==> src/rtl/result_collector_if.sv <==
// Nibble-in / byte-out handshake bundle shared by the result collector and its upstream/downstream.
interface result_collector_if #(
  parameter int N_width = 4,
  parameter int OUT_W   = 8
);
  logic               in_valid;
  logic [N_width-1:0] in_nibble;
  logic               out_ready;
  logic               out_valid;
  logic [OUT_W-1:0]   out_byte;

  modport master (output in_valid, in_nibble, out_ready, input out_valid, out_byte);
  modport slave  (input in_valid, in_nibble, out_ready, output out_valid, out_byte);
endinterface

==> src/rtl/result_collector.sv <==
// Reassembles the FSM nibble stream into an N-bit word and drains it as OUT_W-bit bytes.
// Optional trailing XOR checksum byte: define RESULT_COLLECTOR_CHECKSUM_EN.
module result_collector #(
  parameter int N       = 64,
  parameter int N_width = 4,
  parameter int OUT_W   = 8
) (
  input  logic               clk,
  input  logic               rst,
  input  logic               clear,
  result_collector_if.slave  bus,
  output logic               word_done,
  output logic               short_err,
  output logic               overrun_err,
  output logic [1:0]         state_res
);
  localparam int NIB    = N / N_width;
  localparam int BYT    = N / OUT_W;
  localparam int NIB_CW = $clog2(NIB);
  localparam int DAT_IW = $clog2(BYT);
`ifdef RESULT_COLLECTOR_CHECKSUM_EN
  localparam int BI_W     = DAT_IW + 1;
  localparam int LAST_IDX = BYT;
`else
  localparam int BI_W     = DAT_IW;
  localparam int LAST_IDX = BYT - 1;
`endif

  typedef enum logic [1:0] {IDLE = 2'd0, COLLECT = 2'd1, DRAIN = 2'd2} state_t;

  state_t            state_q, state_d;
  logic [NIB_CW-1:0] nib_cnt_q, nib_cnt_d;
  logic [BI_W-1:0]   byte_idx_q, byte_idx_d;
  logic [N-1:0]      word_q, word_d;
  logic              word_done_q, word_done_d;
  logic              short_err_q, short_err_d;
  logic              overrun_err_q, overrun_err_d;
  logic [DAT_IW-1:0] data_idx;

`ifdef RESULT_COLLECTOR_CHECKSUM_EN
  function automatic logic [OUT_W-1:0] word_xor(input logic [N-1:0] w);
    logic [OUT_W-1:0] acc;
    acc = '0;
    for (int i = 0; i < BYT; i++) acc = acc ^ w[i*OUT_W +: OUT_W];
    return acc;
  endfunction
`endif

  always_comb begin
    state_d       = state_q;
    nib_cnt_d     = nib_cnt_q;
    byte_idx_d    = byte_idx_q;
    word_d        = word_q;
    word_done_d   = 1'b0;
    short_err_d   = short_err_q;
    overrun_err_d = overrun_err_q;
    if (clear) begin
      state_d       = IDLE;
      nib_cnt_d     = '0;
      byte_idx_d    = '0;
      word_d        = '0;
      short_err_d   = 1'b0;
      overrun_err_d = 1'b0;
    end else begin
      case (state_q)
        IDLE: begin
          if (bus.in_valid) begin
            word_d              = '0;
            word_d[N_width-1:0] = bus.in_nibble;
            nib_cnt_d           = NIB_CW'(1);
            state_d             = COLLECT;
          end
        end
        COLLECT: begin
          if (bus.in_valid) begin
            word_d[nib_cnt_q*N_width +: N_width] = bus.in_nibble;
            nib_cnt_d = nib_cnt_q + NIB_CW'(1);
            if (nib_cnt_q == NIB_CW'(NIB - 1)) begin
              state_d    = DRAIN;
              byte_idx_d = '0;
            end
          end else begin
            // Gap in the stream: the partial word is useless, so drop it and flag.
            short_err_d = 1'b1;
            nib_cnt_d   = '0;
            state_d     = IDLE;
          end
        end
        DRAIN: begin
          if (bus.in_valid) overrun_err_d = 1'b1;
          if (bus.out_ready) begin
            if (byte_idx_q == BI_W'(LAST_IDX)) begin
              byte_idx_d  = '0;
              nib_cnt_d   = '0;
              word_done_d = 1'b1;
              state_d     = IDLE;
            end else begin
              byte_idx_d = byte_idx_q + BI_W'(1);
            end
          end
        end
        default: state_d = IDLE;
      endcase
    end
  end

  always_ff @(posedge clk or negedge rst) begin
    if (!rst) begin
      state_q       <= IDLE;
      nib_cnt_q     <= '0;
      byte_idx_q    <= '0;
      word_q        <= '0;
      word_done_q   <= 1'b0;
      short_err_q   <= 1'b0;
      overrun_err_q <= 1'b0;
    end else begin
      state_q       <= state_d;
      nib_cnt_q     <= nib_cnt_d;
      byte_idx_q    <= byte_idx_d;
      word_q        <= word_d;
      word_done_q   <= word_done_d;
      short_err_q   <= short_err_d;
      overrun_err_q <= overrun_err_d;
    end
  end

  assign data_idx = byte_idx_q[DAT_IW-1:0];

  always_comb begin
    bus.out_valid = (state_q == DRAIN);
    bus.out_byte  = '0;
    if (state_q == DRAIN) begin
`ifdef RESULT_COLLECTOR_CHECKSUM_EN
      if (byte_idx_q == BI_W'(BYT)) bus.out_byte = word_xor(word_q);
      else                          bus.out_byte = word_q[data_idx*OUT_W +: OUT_W];
`else
      bus.out_byte = word_q[data_idx*OUT_W +: OUT_W];
`endif
    end
  end

  assign word_done   = word_done_q;
  assign short_err   = short_err_q;
  assign overrun_err = overrun_err_q;
  assign state_res   = state_q;
endmodule

==> src/flat_wrapper.sv <==
// flat-port wrapper written by rule: the top's interface ports become plain ports
module result_collector_flat 
#(
  parameter int N       = 64,
  parameter int N_width = 4,
  parameter int OUT_W   = 8
)
  (clk, rst, clear, word_done, short_err, overrun_err, state_res, bus_in_valid, bus_in_nibble, bus_out_ready, bus_out_valid, bus_out_byte);
  result_collector_if #(.N_width(N_width), .OUT_W(OUT_W)) bus_i ();
  input  logic clk;
  input  logic rst;
  input  logic clear;
  output logic word_done;
  output logic short_err;
  output logic overrun_err;
  output logic [1:0] state_res;
  input wire logic [$bits(bus_i.in_valid)-1:0] bus_in_valid;
  input wire logic [$bits(bus_i.in_nibble)-1:0] bus_in_nibble;
  input wire logic [$bits(bus_i.out_ready)-1:0] bus_out_ready;
  output wire logic [$bits(bus_i.out_valid)-1:0] bus_out_valid;
  output wire logic [$bits(bus_i.out_byte)-1:0] bus_out_byte;
  assign bus_i.in_valid = bus_in_valid;
  assign bus_i.in_nibble = bus_in_nibble;
  assign bus_i.out_ready = bus_out_ready;
  assign bus_out_valid = bus_i.out_valid;
  assign bus_out_byte = bus_i.out_byte;
  result_collector #(.N(N), .N_width(N_width), .OUT_W(OUT_W)) u_core (.clk(clk), .rst(rst), .clear(clear), .bus(bus_i), .word_done(word_done), .short_err(short_err), .overrun_err(overrun_err), .state_res(state_res));
endmodule
==> config.mk <==
export PLATFORM = ihp-sg13g2
export DESIGN_NAME = result_collector_flat
export DESIGN_NICKNAME = d
export VERILOG_FILES = /design/src/rtl/result_collector_if.sv /design/src/rtl/result_collector.sv /design/src/flat_wrapper.sv
export SDC_FILE = /design/constraint.sdc
export NUM_CORES = 1
export LEC_CHECK = 0
export ABC_AREA = 1
export BUFFER_PORTS_ARGS = -buffer_cell sg13g2_buf_4
export CORE_AREA = 35 35 154 157
export CTS_CLUSTER_DIAMETER = 30
export DETAILED_ROUTE_END_ITERATION = 8
export DIE_AREA = 0 0 189 192
export HOLD_SLACK_MARGIN = 0.03
export MAX_ROUTING_LAYER = Metal4
export PLACE_DENSITY = 0.83
export SKIP_CTS_REPAIR_TIMING = 1
export SKIP_LAST_GASP = 1
export SLEW_MARGIN = 40
export SYNTH_ARGS = -nofsm -noshare
export SYNTH_HDL_FRONTEND = slang
export SYNTH_SLANG_ARGS = --single-unit
==> constraint.sdc <==
create_clock -name clk -period 1.58 [get_ports clk]
set_input_delay 0.474 -clock clk [delete_from_list [all_inputs] [get_ports clk]]
set_output_delay 0.474 -clock clk [all_outputs]
set_load 0.01 [all_outputs]
Word-level counts from Yosys, hierarchy flattened
Cells that the tools add are included.
{"block": "op_classes", "n_addsub": 3, "eq_ne": 11, "shifts": 3, "mux": 35, "n_reduce_logical": 13}
{"operator": "64-bit two-way mux", "n": 3}
{"operator": "64-bit case mux with 2 select lines", "n": 1}
{"operator": "64-bit bitwise mux", "n": 1}
{"operator": "4-bit by 34-bit variable shift with 64-bit output, first input constant", "n": 1}
{"operator": "4-bit by 34-bit indexed part select with 64-bit output", "n": 1}
{"operator": "64-bit by 7-bit indexed part select with 8-bit output", "n": 1}
{"operator": "6-bit negation with 34-bit output", "n": 1}
{"operator": "4-bit two-way mux", "n": 5}
{"operator": "3-bit two-way mux", "n": 5}
{"operator": "2-bit two-way mux", "n": 6}
{"operator": "4-bit case mux with 3 select lines", "n": 1}
{"operator": "4-bit AND reduction", "n": 3}
{"operator": "1-bit two-way mux", "n": 10}
{"operator": "3-bit inequality test, second input constant", "n": 3}
{"operator": "8-bit two-way mux", "n": 1}
{"operator": "3-bit by 2-bit inequality test with 1-bit output, second input constant", "n": 2}
{"operator": "2-bit case mux with 3 select lines", "n": 1}
{"operator": "3-bit case mux with 2 select lines", "n": 1}
{"operator": "2-bit nonzero test", "n": 3}
{"operator": "3-bit nonzero test", "n": 2}
{"operator": "4-bit by 1-bit adder with 4-bit output, second input constant", "n": 1}
{"operator": "4-bit equality test, second input constant", "n": 1}
{"operator": "4-bit by 3-bit inequality test with 1-bit output, second input constant", "n": 1}
{"operator": "2-bit AND reduction", "n": 2}
{"operator": "8 further kinds", "n": 8}
{"block": "totals", "regBits": 76, "elab_cells": 72}

Logic depth before layout (Yosys ltp)
Gate-level depths: netlist of run 1.
{"block": "depth", "ltp_word": 6, "ltp_mapped": 10, "mapped_depth_nobuf": 9}

Worst setup path before layout of run 1
OpenSTA, ideal clock, no wires.
{"block": "synth_path", "path_type": "input -> register", "startpoint": "input port clear", "endpoint": "register u_core.word_q[14]", "arrival_time_ps": 1134, "required_time_ps": 1463, "slack_ps": 329, "stages": 9, "n_path_buf": 4, "path_cell_list": "buf_8 > nor2_1 > buf_4 > nand3_1 > buf_2 > buf_4 > nor2_1 > nand2_1 > nand2_1"}
{"block": "synth_between", "elab_chain_len": 2}
{"item": "from (decl)", "line": "flat_wrapper.sv:12", "rtl": "input logic clear;"}
{"item": "3-bit inequality test (no source line) or 3-bit nonzero test (tied branches)"}
{"item": "3-bit AND reduction (no source line)"}
{"item": "to (signal assigned)", "line": "result_collector.sv:120", "rtl": "word_q <= word_d;"}
{"item": "to (decl)", "line": "result_collector.sv:34", "rtl": "logic [N-1:0] word_q, word_d;"}
Parallel ways exist; a longest one is shown, timed or not.
A chain may end at the register's enable or synchronous reset.

Final worst setup path of run 1
{"block": "layout_path", "startpoint": "register u_core.byte_idx_q[1]", "endpoint": "output port bus_out_byte[1]"}
{"block": "layout_between", "elab_chain_len": 2}
{"item": "from (decl)", "line": "result_collector.sv:33", "rtl": "logic [BI_W-1:0] byte_idx_q, byte_idx_d;"}
{"item": "from (signal assigned)", "line": "result_collector.sv:119", "rtl": "byte_idx_q <= byte_idx_d;"}
{"item": "64-bit by 7-bit indexed part select with 8-bit output", "line": "result_collector.sv:137", "rtl": "bus.out_byte = word_q[data_idx*OUT_W +: OUT_W];"}
{"item": "8-bit two-way mux", "line": "result_collector.sv:132", "rtl": "if (state_q == DRAIN) begin"}
{"item": "to (decl)", "line": "flat_wrapper.sv:21", "rtl": "output wire logic [$bits(bus_i.out_byte)-1:0] bus_out_byte;"}
No other way between the ends.

==> summary.txt, run 1 <==
Global route
  – Total congestion overflow: 0
  – GRT Util Overall: 8.71%
  – Initial antenna violation count: 0
  – Vias in the first global route: about 4200
  – Pin count of the biggest net entering global routing: 17
  – First-pass GRT wire length: 26500 µm

Floorplanning
  – Starting Density: 60.4%
  – Num rows: 31
  – I/O Pins: 23
  – Die H: about 190 µm
  – Core Area: around 14000 µm²
  – Die width: 189 µm
  – Tap cells: 0
  – Die area: 36300 µm²

Route
  – Vias after detailed routing: around 4400
  – Via density: roughly 6.1
  – Drt pass-1 iters: 4
  – Final wirelength: 17100 µm
  – Drt drc: 0
  – Post-route ant nets: 0
  – DR WL/cell: 23.9 µm
  – DRT iter0 DRCs: 247

STA
  – Worst Skew: 0.00765 ns
  – Final hold vios: 0
  – Final Cycle Share: 106%
  – Pins over their slew limit: 0
  – RSZ-0062 raised after global routing: yes
  – Max transition margin: between 80 and 90%
  – Final setup fails: 8
  – Worst Slack Setup Final: -0.0918 ns
  – FMAX: 0.598 GHz
  – Worst-margin pin slew: between 0.2 and 0.3 ns
  – Final min period: about 1.7 ns
  – Max-fanout violation count: 1

CTS
  – CTS Root Cell: buf_4
  – TritonCTS clock tree: done
  – Max Buffers Root-to-Sink: 2
  – Clk Latency, worst-skew pair: around 0.34 ns
  – Clk sinks: 76
  – # H-tree levels: 4
  – Clock-pin slew on the worst setup and hold paths: roughly 0.03 ns
  – CTS Buf Count: 17

Synthesis
  – #FFs+latches synth: 76
  – Post-Syn Nets: 650
  – Post-synthesis simple-gate area fraction: 35.9%
  – Compound-Gate Fraction of Synth Area: between 10% and 20%
  – Seq/Total Area, Yosys: ~44%
  – XOR/XNOR Fraction of Synth Area: 0.173%
  – Unique masters post-synth: 22
  – Multiplexer share of the synthesized area: 0%
  – Post-synthesis cell area: approximately 8400 µm²
  – Largest family of logic cells by synthesized area: simple AND/OR/NAND/NOR gates
  – Mapped Cells: 641
  – Avg Cell Area, Syn: 13.1 µm²
  – Syn. warnings: 1

Power
  – PwrDens: ~450 nW/µm²
  – Worst VDD drop: approximately 0.0049 V
  – Pleak: approximately 330 nW

Setup path
  – Reg2reg start: u_core.nib_cnt_q[3]
  – CP startpoint kind: flop
  – WS Path Type: flop to output port
  – WP buf/inv: 3
  – Max stage delay cell, worst path: dfrbpq_2
  – Critical path, cell by cell: inv_1, nor2_2, buf_8, o21ai_1, a21oi_1, nor2_1, a21oi_2, buf_8
  – WP data required: 1.11 ns
  – CP arrival: approximately 1.2 ns
  – Critical Path Fanout Max: 8
  – CP top delay family: buffers and inverters
  – Reg-to-reg slack, setup: about 0.15 ns
  – Crit path capture type: output port
  – R2r endpoint: u_core.word_q[38]
  – R2R cell count: 8
  – Cell mode on critical path: buf_8
  – Max incr delay on CP: approximately 0.21 ns

Layout
  – Final cell count without fillers: slightly above 700
  – Layout area overhead: 14.3%
  – Sequential Area: 3730 µm²
  – Area of the multi-input gates: between 4000 and 5000 µm²
  – # diodes: 0
  – Layout cell share with drive strength beyond 1: 18.0%
  – Fill cells: around 680
  – Nets@finish: 723

Status
  – Outcome: complete, but fails checks
  – Failing checks: max-fanout violations, negative setup slack

Place
  – Gp weighted congestion: around 0.6
  – Setup WS pre-CTS: about 0.11 ns
  – HPWL Detailed: 13100 µm
  – Number of I/O port buffers: 22
  – Dpl cells: between 600 and 700

Flow run
  – Max-cap violations: 0

Min path
  – Min-Delay Endpoint: u_core.word_q[38]
  – Worst hold path type: flop to flop
  – Hold depth: 2
  – Worst Hold Launch: u_core.word_q[38]
## worst register-to-register path, stage by stage, from the launching register on
cell	delay (ns)
dfrbpq_1	0.26
inv_2	0.13
nand3_1	0.15
buf_1	0.16
buf_1	0.17
nand2_1	0.12
nor2_1	0.14
nand3_1	0.14
nand2_1	0.05
## cell usage after synthesis
| cell | number | area (µm²) |
|---|---|---|
| buf_4 | 6 | 87.1 |
| a21oi_2 | 13 | 189 |
| buf_8 | 7 | 165 |
| xnor2_1 | 1 | 14.5 |
| inv_2 | 4 | 29.0 |
| o21ai_1 | 39 | 354 |
| a21oi_1 | 37 | 336 |
| buf_2 | 5 | 45.4 |
| inv_4 | 2 | 21.8 |
| nand2_2 | 7 | 76.2 |
| nand2b_1 | 17 | 154 |
| nor2b_1 | 7 | 63.5 |
| nor2_1 | 58 | 421 |
| buf_1 | 11 | 79.8 |
| nor3_2 | 2 | 32.7 |
| nor2_2 | 8 | 87.1 |
| nand2_1 | 203 | 1470 |
| inv_1 | 61 | 332 |
| nand3_1 | 68 | 617 |
| nor3_1 | 6 | 54.4 |
| dfrbpq_1 | 76 | 3720 |
| nand4_1 | 3 | 32.7 |
## worst max-delay path by stage
stage	from	to	cells past startpoint
floorplan	clear	u_core.word_q[14]	9
global placement	u_core.byte_idx_q[0]	bus_out_byte[5]	8
detailed placement	bus_in_valid	u_core.word_q[57]	9
CTS	u_core.byte_idx_q[2]	bus_out_byte[1]	7
global route	u_core.byte_idx_q[1]	bus_out_byte[1]	8
finish	u_core.byte_idx_q[1]	bus_out_byte[1]	8
## flip-flops by register name, summed over array words and instances (netlist names)
signal and cells:
u_core.word_done 1, u_core.word_q 64, u_core.short_err 1, u_core.nib_cnt_q 4, u_core.state_res 2, u_core.overrun_err 1, u_core.byte_idx_q 3
## layout make-up
class	count	area share [%]
clock inverter	4	0.227
multi-input combinational	469	41.7
inverter	67	4.16
clock buffer	17	4.09
timing repair buffer	83	10.9
sequential	76	38.9
## kinds of logic after synthesis
kind of cell | after synthesis
and+or+nand+nor | 379
buffers and inverters | 96
xor gates and xnor gates | 1
DFF | 76
AOI/OAI and AO/OA | 89
## metrics by stage
step	total power, mW	hold WS [ns]	TNS [ns]	area [µm²]	utilization, %
detailed placement	3.04	0.282	0	8850	63.7
global route	4.43	0.274	-1.37	9590	69.0
CTS	4.30	0.282	-1.64	9270	66.7
floorplan	2.93	0.265	0	8390	-
finish	4.31	0.291	-0.568	9590	69.0
global placement	3.02	0.277	0	8850	63.7
## cell usage in the layout (no fill, tap or decap)
| master | Yosys | final |
|---|---|---|
| inv_1 | 61 | 62 |
| nand2b_1 | 17 | 17 |
| inv_2 | 4 | 6 |
| o21ai_1 | 39 | 39 |
| nor2_2 | 8 | 10 |
| buf_8 | 7 | 33 |
| buf_1 | 11 | 34 |
| buf_2 | 5 | 12 |
| nor3_1 | 6 | 6 |
| nand4_1 | 3 | 3 |
| nor2_1 | 58 | 56 |
| a21oi_1 | 37 | 26 |
| xnor2_1 | 1 | 1 |
| nor3_2 | 2 | 2 |
| nor2b_1 | 7 | 7 |
| dfrbpq_1 | 76 | 73 |
| nand3_1 | 68 | 68 |
| buf_4 | 6 | 21 |
| nand2_2 | 7 | 15 |
| inv_8 | 0 | 1 |
| inv_4 | 2 | 2 |
| nand2_1 | 203 | 195 |
| dfrbpq_2 | 0 | 3 |
| a21oi_2 | 13 | 24 |
## routing by layer
| metal | track usage, % | up-vias | routed length [µm] |
|---|---|---|---|
| Metal1 | - | 2241 | - |
| Metal2 | 15.8 | 1967 | 8810 |
| Metal3 | 9.61 | 162 | 7310 |
| Metal4 | 0.447 | 0 | 1030 |
| Metal5 | - | - | 0 |
## where the power goes
group / internal, mW / switching, mW
clock: 0.771 / 0.505
combinational: 0.112 / 0.256
sequential: 2.64 / 0.0213
(Power assumes the default switching activity.)
==> run 2: changes to the inputs <==
--- a/config.mk
+++ b/config.mk
@@ -6,14 +6,15 @@
 export NUM_CORES = 1
 export LEC_CHECK = 0
 export ABC_AREA = 1
-export BUFFER_PORTS_ARGS = -buffer_cell sg13g2_buf_4
-export CORE_AREA = 35 35 154 157
+export BUFFER_PORTS_ARGS = -buffer_cell sg13g2_buf_2
+export CORE_AREA = 35 35 152 155
+export CTS_BUF_LIST = sg13g2_buf_4
 export CTS_CLUSTER_DIAMETER = 30
 export DETAILED_ROUTE_END_ITERATION = 8
-export DIE_AREA = 0 0 189 192
+export DIE_AREA = 0 0 187 190
 export HOLD_SLACK_MARGIN = 0.03
 export MAX_ROUTING_LAYER = Metal4
-export PLACE_DENSITY = 0.83
+export PLACE_DENSITY = 0.85
 export SKIP_CTS_REPAIR_TIMING = 1
 export SKIP_LAST_GASP = 1
 export SLEW_MARGIN = 40
==> summary.txt, run 2 (same netlist as run 1, synthesis figures left out) <==
Setup path
  – WS Path Type: flop to output port
  – CP startpoint kind: flop
  – Critical Path Fanout Max: 8 (unchanged)
  – Reg2reg start: u_core.nib_cnt_q[3]
  – Max incr delay on CP: 0.22 ns (about the same)
  – Cell depth of the worst setup path: 8 (unchanged)
  – Worst setup path start: u_core.byte_idx_q[2]
  – R2R cell count: 6 (-2)
  – WP buf/inv: 4 (+1)
  – Max stage delay cell, worst path: dfrbpq_2
  – CP top delay family: buffers and inverters
  – Crit path capture type: output port
  – Critical path, cell by cell: inv_4, buf_16, buf_8, o21ai_1, a21oi_1, nor2_1, a21oi_2, buf_2
  – WP data required: 1.11 ns (about the same)
  – CP arrival: 1.19 ns (about the same)
  – Reg-to-reg slack, setup: 0.12 ns (-0.03 ns)

STA
  – Final hold vios: 0 (unchanged)
  – RSZ-0062 raised after global routing: yes
  – Sum of negative setup slack: -0.386 ns (+0.182 ns)
  – Worst Skew: 0.00738 ns (-0.000274 ns)
  – Worst Slack Setup Final: -0.0812 ns (+0.0107 ns)
  – Final Cycle Share: 105% (-0.68 points)
  – Max-fanout violation count: 1 (unchanged)
  – Final setup fails: 8 (unchanged)
  – Pins over their slew limit: 0 (unchanged)
  – FMAX: 0.602 GHz (+0.64%)
  – Max transition margin: 89.4% (-0.45 points)
  – Worst-margin pin slew: 0.266 ns (+0.0113 ns)
  – Final min period: 1.66 ns (-0.0107 ns)

Global route
  – First-pass GRT wire length: 26600 µm (+0.49%)
  – Pin count of the biggest net entering global routing: 17 (unchanged)
  – Top Usage Layer GRT: Metal2
  – Global Route Metal2 Usage: 16.2% (+0.41 points)
  – Routing usage on Metal3: 10.0% (+0.42 points)
  – GRT Util Overall: 8.87% (+0.17 points)
  – GRT Metal4 Usage: 0.0978% (-0.35 points)
  – Initial antenna violation count: 0 (unchanged)
  – Vias in the first global route: 4206 (-0.76%)
  – Total congestion overflow: 0 (unchanged)

Layout
  – Most common cell after layout, fill and taps aside: nand2_1
  – Nets@finish: 720 (-0.41%)
  – Fill cells: 706 (+4.0%)
  – Biggest regs: u_core.word_q x64, u_core.nib_cnt_q x4, u_core.byte_idx_q x3
  – Layout area overhead: 10.9%
  – Commonest cells after routing, fill and taps aside: nand2_1, dfrbpq_1, nand3_1
  – # diodes: 0 (unchanged)
  – Max reg flops: 64 (unchanged)
  – Top reg by flops: u_core.word_q
  – Final design utilization: 68.1% (-0.95 points)
  – Layout cell share with drive strength beyond 1: 17.4% (-0.63 points)
  – Finished Cell Area: 9300 µm² (-3.0%)
  – Final cell count without fillers: 713 (-0.42%)

Route
  – DRT iter0 DRCs: 240 (-2.8%)
  – Drt pass-1 iters: 5 (+1)
  – Post-route ant nets: 0 (unchanged)
  – Via density: 6.28 (+2.9%)
  – Final wirelength: 17300 µm (+0.79%)
  – Drt drc: 0 (unchanged)
  – Vias after detailed routing: 4476 (+2.4%)
  – DR WL/cell: 24.2 µm (+1.2%)

Power
  – PwrDens: 414 nW/µm² (-7.9%)
  – Pleak: 314 nW (-4.2%)
  – Worst VDD drop: 0.00638 V (+31%)

CTS
  – # H-tree levels: 4 (unchanged)
  – CTS Root Cell: buf_4
  – Clk Latency, worst-skew pair: 0.29 ns (-0.05 ns)
  – TritonCTS clock tree: done
  – Clock-pin slew on the worst setup and hold paths: 0.05 ns (+0.02 ns)
  – Max Buffers Root-to-Sink: 2 (unchanged)
  – Clk sinks: 76 (unchanged)
  – CTS Buf Count: 17 (unchanged)

Place
  – Post-DP Area: 8680 µm² (-1.9%)
  – Dpl cells: 686 (-0.44%)
  – HPWL Detailed: 13300 µm (+1.4%)
  – Number of I/O port buffers: 22 (unchanged)
  – Gp weighted congestion: 0.595 (-0.49%)

Floorplanning
  – Core Area: 13700 µm² (-1.6%)
  – Die width: 187 µm (-1.1%)
  – I/O Pins: 23 (unchanged)
  – Num rows: 31 (unchanged)
  – Starting Density: 61.4% (+0.99 points)
  – Die area: 35500 µm² (-2.1%)
  – Tap cells: 0 (unchanged)
  – Die H: 190 µm (-1.0%)

Status
  – Outcome: complete, but fails checks
  – Failing checks: max-fanout violations, negative setup slack

Min path
  – Worst hold path type: flop to flop
  – Hold depth: 2 (unchanged)
  – Worst Hold Launch: u_core.word_q[35]

Flow run
  – Max-cap violations: 0 (unchanged)
==> run 2: cell types whose count changed in the layout (fill, tap and decap cells not counted), sizes merged <==
cell	previous run	this run
buf	100	97
==> run 2: routing by layer <==
metal   wire, µm  vias up
Metal2      8770     2049
Metal5         0        -
Metal4      1280        0
Metal1         -     2235
Metal3      7230      192
==> run 2: worst paths after layout <==
path | endpoint
setup / recovery | bus_out_byte[6]
hold / removal | u_core.word_q[35]
setup reg to reg | u_core.word_q[36]
hold reg to reg | u_core.word_q[35]
max in group asynchronous | u_core.word_q[56]
min in group asynchronous | u_core.word_q[50]
==> run 2: worst reg2reg max path, delay by kind of cell, from the launching register on <==
kind / cells / stage delay [ns]
and+or+nand+nor: 3 / 0.45
DFF: 1 / 0.25
AOI/OAI and AO/OA: 1 / 0.28
buffers and inverters: 2 / 0.35
==> run 2: layout make-up <==
class / count / area, µm² / share of cell area (%)
Sequential cell: 76 / 3730 / 40.1
Inverter: 67 / 394 / 4.23
Clock inverter: 4 / 21.8 / 0.234
Multi-Input combinational cell: 469 / 3990 / 42.9
Clock buffer: 17 / 247 / 2.65
Timing Repair Buffer: 80 / 925 / 9.95
==> run 2: metrics by stage <==
step / power, mW / hold WS, ns / setup WS (ns)
after floorplan: 2.93 / 0.265 / 0.329
after global placement: 3.01 / 0.274 / 0.151
after detailed placement: 3.03 / 0.279 / 0.112
after CTS: 3.84 / 0.292 / -0.182
after global routing: 3.97 / 0.304 / -0.172
final: 3.85 / 0.291 / -0.0812
==> run 2: power breakdown <==
| part | internal [mW] | switching, mW | total, mW |
|---|---|---|---|
| Clock | 0.399 | 0.432 | 0.831 |
| Combinational | 0.105 | 0.258 | 0.363 |
| Sequential | 2.63 | 0.0197 | 2.65 |
| Total | 3.14 | 0.710 | 3.85 |
==> run 3: changes to the inputs <==
--- a/config.mk
+++ b/config.mk
@@ -7,14 +7,15 @@
 export LEC_CHECK = 0
 export ABC_AREA = 1
 export BUFFER_PORTS_ARGS = -buffer_cell sg13g2_buf_2
-export CORE_AREA = 35 35 152 155
-export CTS_BUF_LIST = sg13g2_buf_4
+export CORE_AREA = 35 35 154 157
+export CTS_BUF_LIST = sg13g2_buf_16
 export CTS_CLUSTER_DIAMETER = 30
 export DETAILED_ROUTE_END_ITERATION = 8
-export DIE_AREA = 0 0 187 190
+export DIE_AREA = 0 0 189 192
 export HOLD_SLACK_MARGIN = 0.03
 export MAX_ROUTING_LAYER = Metal4
-export PLACE_DENSITY = 0.85
+export PLACE_DENSITY = 0.83
+export SETUP_SLACK_MARGIN = 0.5
 export SKIP_CTS_REPAIR_TIMING = 1
 export SKIP_LAST_GASP = 1
 export SLEW_MARGIN = 40
==> summary.txt, run 3 (same netlist as run 1, synthesis figures left out) <==
Power
  – Worst VDD drop: 0.00846 V (+32%)
  – Pleak: 281 nW (-11%)
  – PwrDens: 499 nW/µm² (+21%)
  – Tot Pwr: 5.49 mW (+43%)

Setup path
  – WS Path Type: flop to output port
  – WP data required: 1.11 ns (about the same)
  – Max incr delay on CP: 0.24 ns (+0.02 ns)
  – CP startpoint kind: flop
  – CP arrival: 1.09 ns (-0.10 ns)
  – Max stage delay cell, worst path: dfrbpq_2
  – Crit path capture type: output port
  – Critical Path Fanout Max: 5 (-3)
  – Critical path, cell by cell: nand2_2, inv_4, buf_8, o21ai_1, a21oi_1, nor2_1, a21oi_2, buf_2

CTS
  – # H-tree levels: 4 (unchanged)
  – Clock-pin slew on the worst setup and hold paths: 0.02 ns (-0.03 ns)
  – TritonCTS clock tree: done
  – Clk Latency, worst-skew pair: 0.22 ns (-0.07 ns)
  – CTS Buf Count: 17 (unchanged)
  – Clk sinks: 76 (unchanged)
  – Max Buffers Root-to-Sink: 2 (unchanged)
  – CTS Root Cell: buf_16

Place
  – HPWL Detailed: 13400 µm (+0.36%)
  – Gp weighted congestion: 0.603 (+1.4%)
  – Number of I/O port buffers: 22 (unchanged)

STA
  – WHS: 0.285 ns (-0.00581 ns)
  – Final setup fails: 0 (-8)
  – Max transition margin: 89.4% (about the same)
  – Worst-margin pin slew: 0.266 ns (+0.000231 ns)
  – RSZ-0062 raised after global routing: yes
  – Final Cycle Share: 99.0% (-6.1 points)
  – Final min period: 1.56 ns (-0.0965 ns)
  – Worst Skew: 0.0116 ns (+0.00426 ns)
  – Max-fanout violation count: 1 (unchanged)
  – Final hold vios: 0 (unchanged)
  – Pins over their slew limit: 0 (unchanged)
  – FMAX: 0.639 GHz (+6.2%)

Global route
  – Pin count of the biggest net entering global routing: 17 (unchanged)
  – GRT Util Overall: 9.00% (+0.13 points)
  – Vias in the first global route: 4253 (+1.1%)
  – Total congestion overflow: 0 (unchanged)
  – First-pass GRT wire length: 27300 µm (+2.8%)
  – Initial antenna violation count: 0 (unchanged)

Status
  – Failing checks: max-fanout violations
  – Outcome: complete, but fails checks

Route
  – DRT iter0 DRCs: 431 (+80%)
  – Post-route ant nets: 0 (unchanged)
  – Wl on Metal2: 10900 µm (+24%)
  – Vias after detailed routing: 5080 (+13%)
  – DR WL/cell: 27.3 µm (+13%)
  – Drt drc: 0 (unchanged)
  – Drt pass-1 iters: 5 (unchanged)
  – Routed wl Metal4: 2560 µm (+100%)
  – Metal3 wire len: 8040 µm (+11%)
  – Final wirelength: 21500 µm (+25%)
  – Via density: 6.45 (+2.8%)

Layout
  – Most common cell after layout, fill and taps aside: nand2_1
  – Sequential Area: 3740 µm² (+0.24%)
  – Top reg by flops: u_core.word_q
  – Layout cell share with drive strength beyond 1: 30.5% (+13 points)
  – Commonest cells after routing, fill and taps aside: nand2_1, buf_1, nand3_1, dfrbpq_1, inv_1
  – Nets@finish: 783 (+8.8%)
  – Area of the multi-input gates: 4290 µm² (+7.5%)
  – Max reg flops: 64 (unchanged)
  – # diodes: 0 (unchanged)
  – Fill cells: 515 (-27%)
  – Biggest regs: u_core.word_q x64, u_core.nib_cnt_q x4, u_core.byte_idx_q x3
  – Layout area overhead: 31.1%

Flow run
  – Max-cap violations: 0 (unchanged)

Floorplanning
  – Tap cells: 0 (unchanged)
  – Core Area: 13900 µm² (+1.6%)
  – Die H: 192 µm (+1.1%)
  – Die area: 36300 µm² (+2.1%)
  – Num rows: 31 (unchanged)
  – I/O Pins: 23 (unchanged)
  – Starting Density: 60.4% (-0.99 points)
  – Die width: 189 µm (+1.1%)

Min path
  – Worst hold path type: flop to flop
==> run 3: changes by cell type in the layout (fill, tap and decap cells not counted), moves of 9 or more <==
cell	change
a21oi_1	-13
a21oi_2	+13
buf_1	+42
buf_16	+19
buf_4	-9
nand2_1	-29
nand2_2	+29
nor2_1	-30
nor2_2	+30
==> run 3: metal layers <==
metal / part of all wire (%) / vias up / track usage, %
Metal3: 37 / 396 / 9.63
Metal5: 0 / - / -
Metal1: - / 2377 / -
Metal4: 12 / 0 / 0.266
Metal2: 51 / 2307 / 16.9
==> run 3: worst max-delay path, delay by kind of cell, from the launching register on <==
family	cells	cell delay (ns)
AOI/OAI and AO/OA	3	0.22
buffers and inverters	3	0.26
DFF	1	0.24
and+or+nand+nor	2	0.15
==> run 3: final timing paths <==
check / to / depth (start not counted) / start / slack, ns
setup / recovery: bus_out_byte[6] / 8 / u_core.byte_idx_q[0] / 0.02
min in group asynchronous: u_core.word_q[51] / 1 / rst / 0.51
hold reg to reg: u_core.word_q[21] / 2 / u_core.word_q[21] / 0.29
hold / removal: u_core.word_q[21] / 2 / u_core.word_q[21] / 0.29
max in group asynchronous: u_core.word_q[3] / 3 / rst / 0.64
setup reg to reg: u_core.word_q[45] / 11 / u_core.state_res[1] / 0.33
==> run 3: final cells by class <==
class                      count  area share, %
timing repair buffer         143           14.9
multi-input combinational    469           39.0
clock inverter                15          0.742
clock buffer                  17           7.01
inverter                      67           4.37
sequential                    76           34.0
==> run 3: power by group <==
part	internal, mW	total, mW	switching (mW)
combinational	0.203	0.550	0.347
sequential	2.65	2.67	0.0181
clock	1.58	2.27	0.694
total	4.43	5.49	1.06
==> run 3: metrics by stage <==
step / instance area (µm²) / util, % / cells / TNS (ns) / worst slack, ns
after floorplan: 8840 / - / 641 / 0 / 0.393
after global placement: 8830 / 63.6 / 682 / 0 / 0.111
after detailed placement: 8830 / 63.6 / 682 / 0 / 0.0604
after CTS: 9690 / 69.7 / 714 / -1.03 / -0.179
after global routing: 11000 / 79.2 / 787 / -0.420 / -0.0920
final: 11000 / 79.2 / 787 / 0 / 0.0153
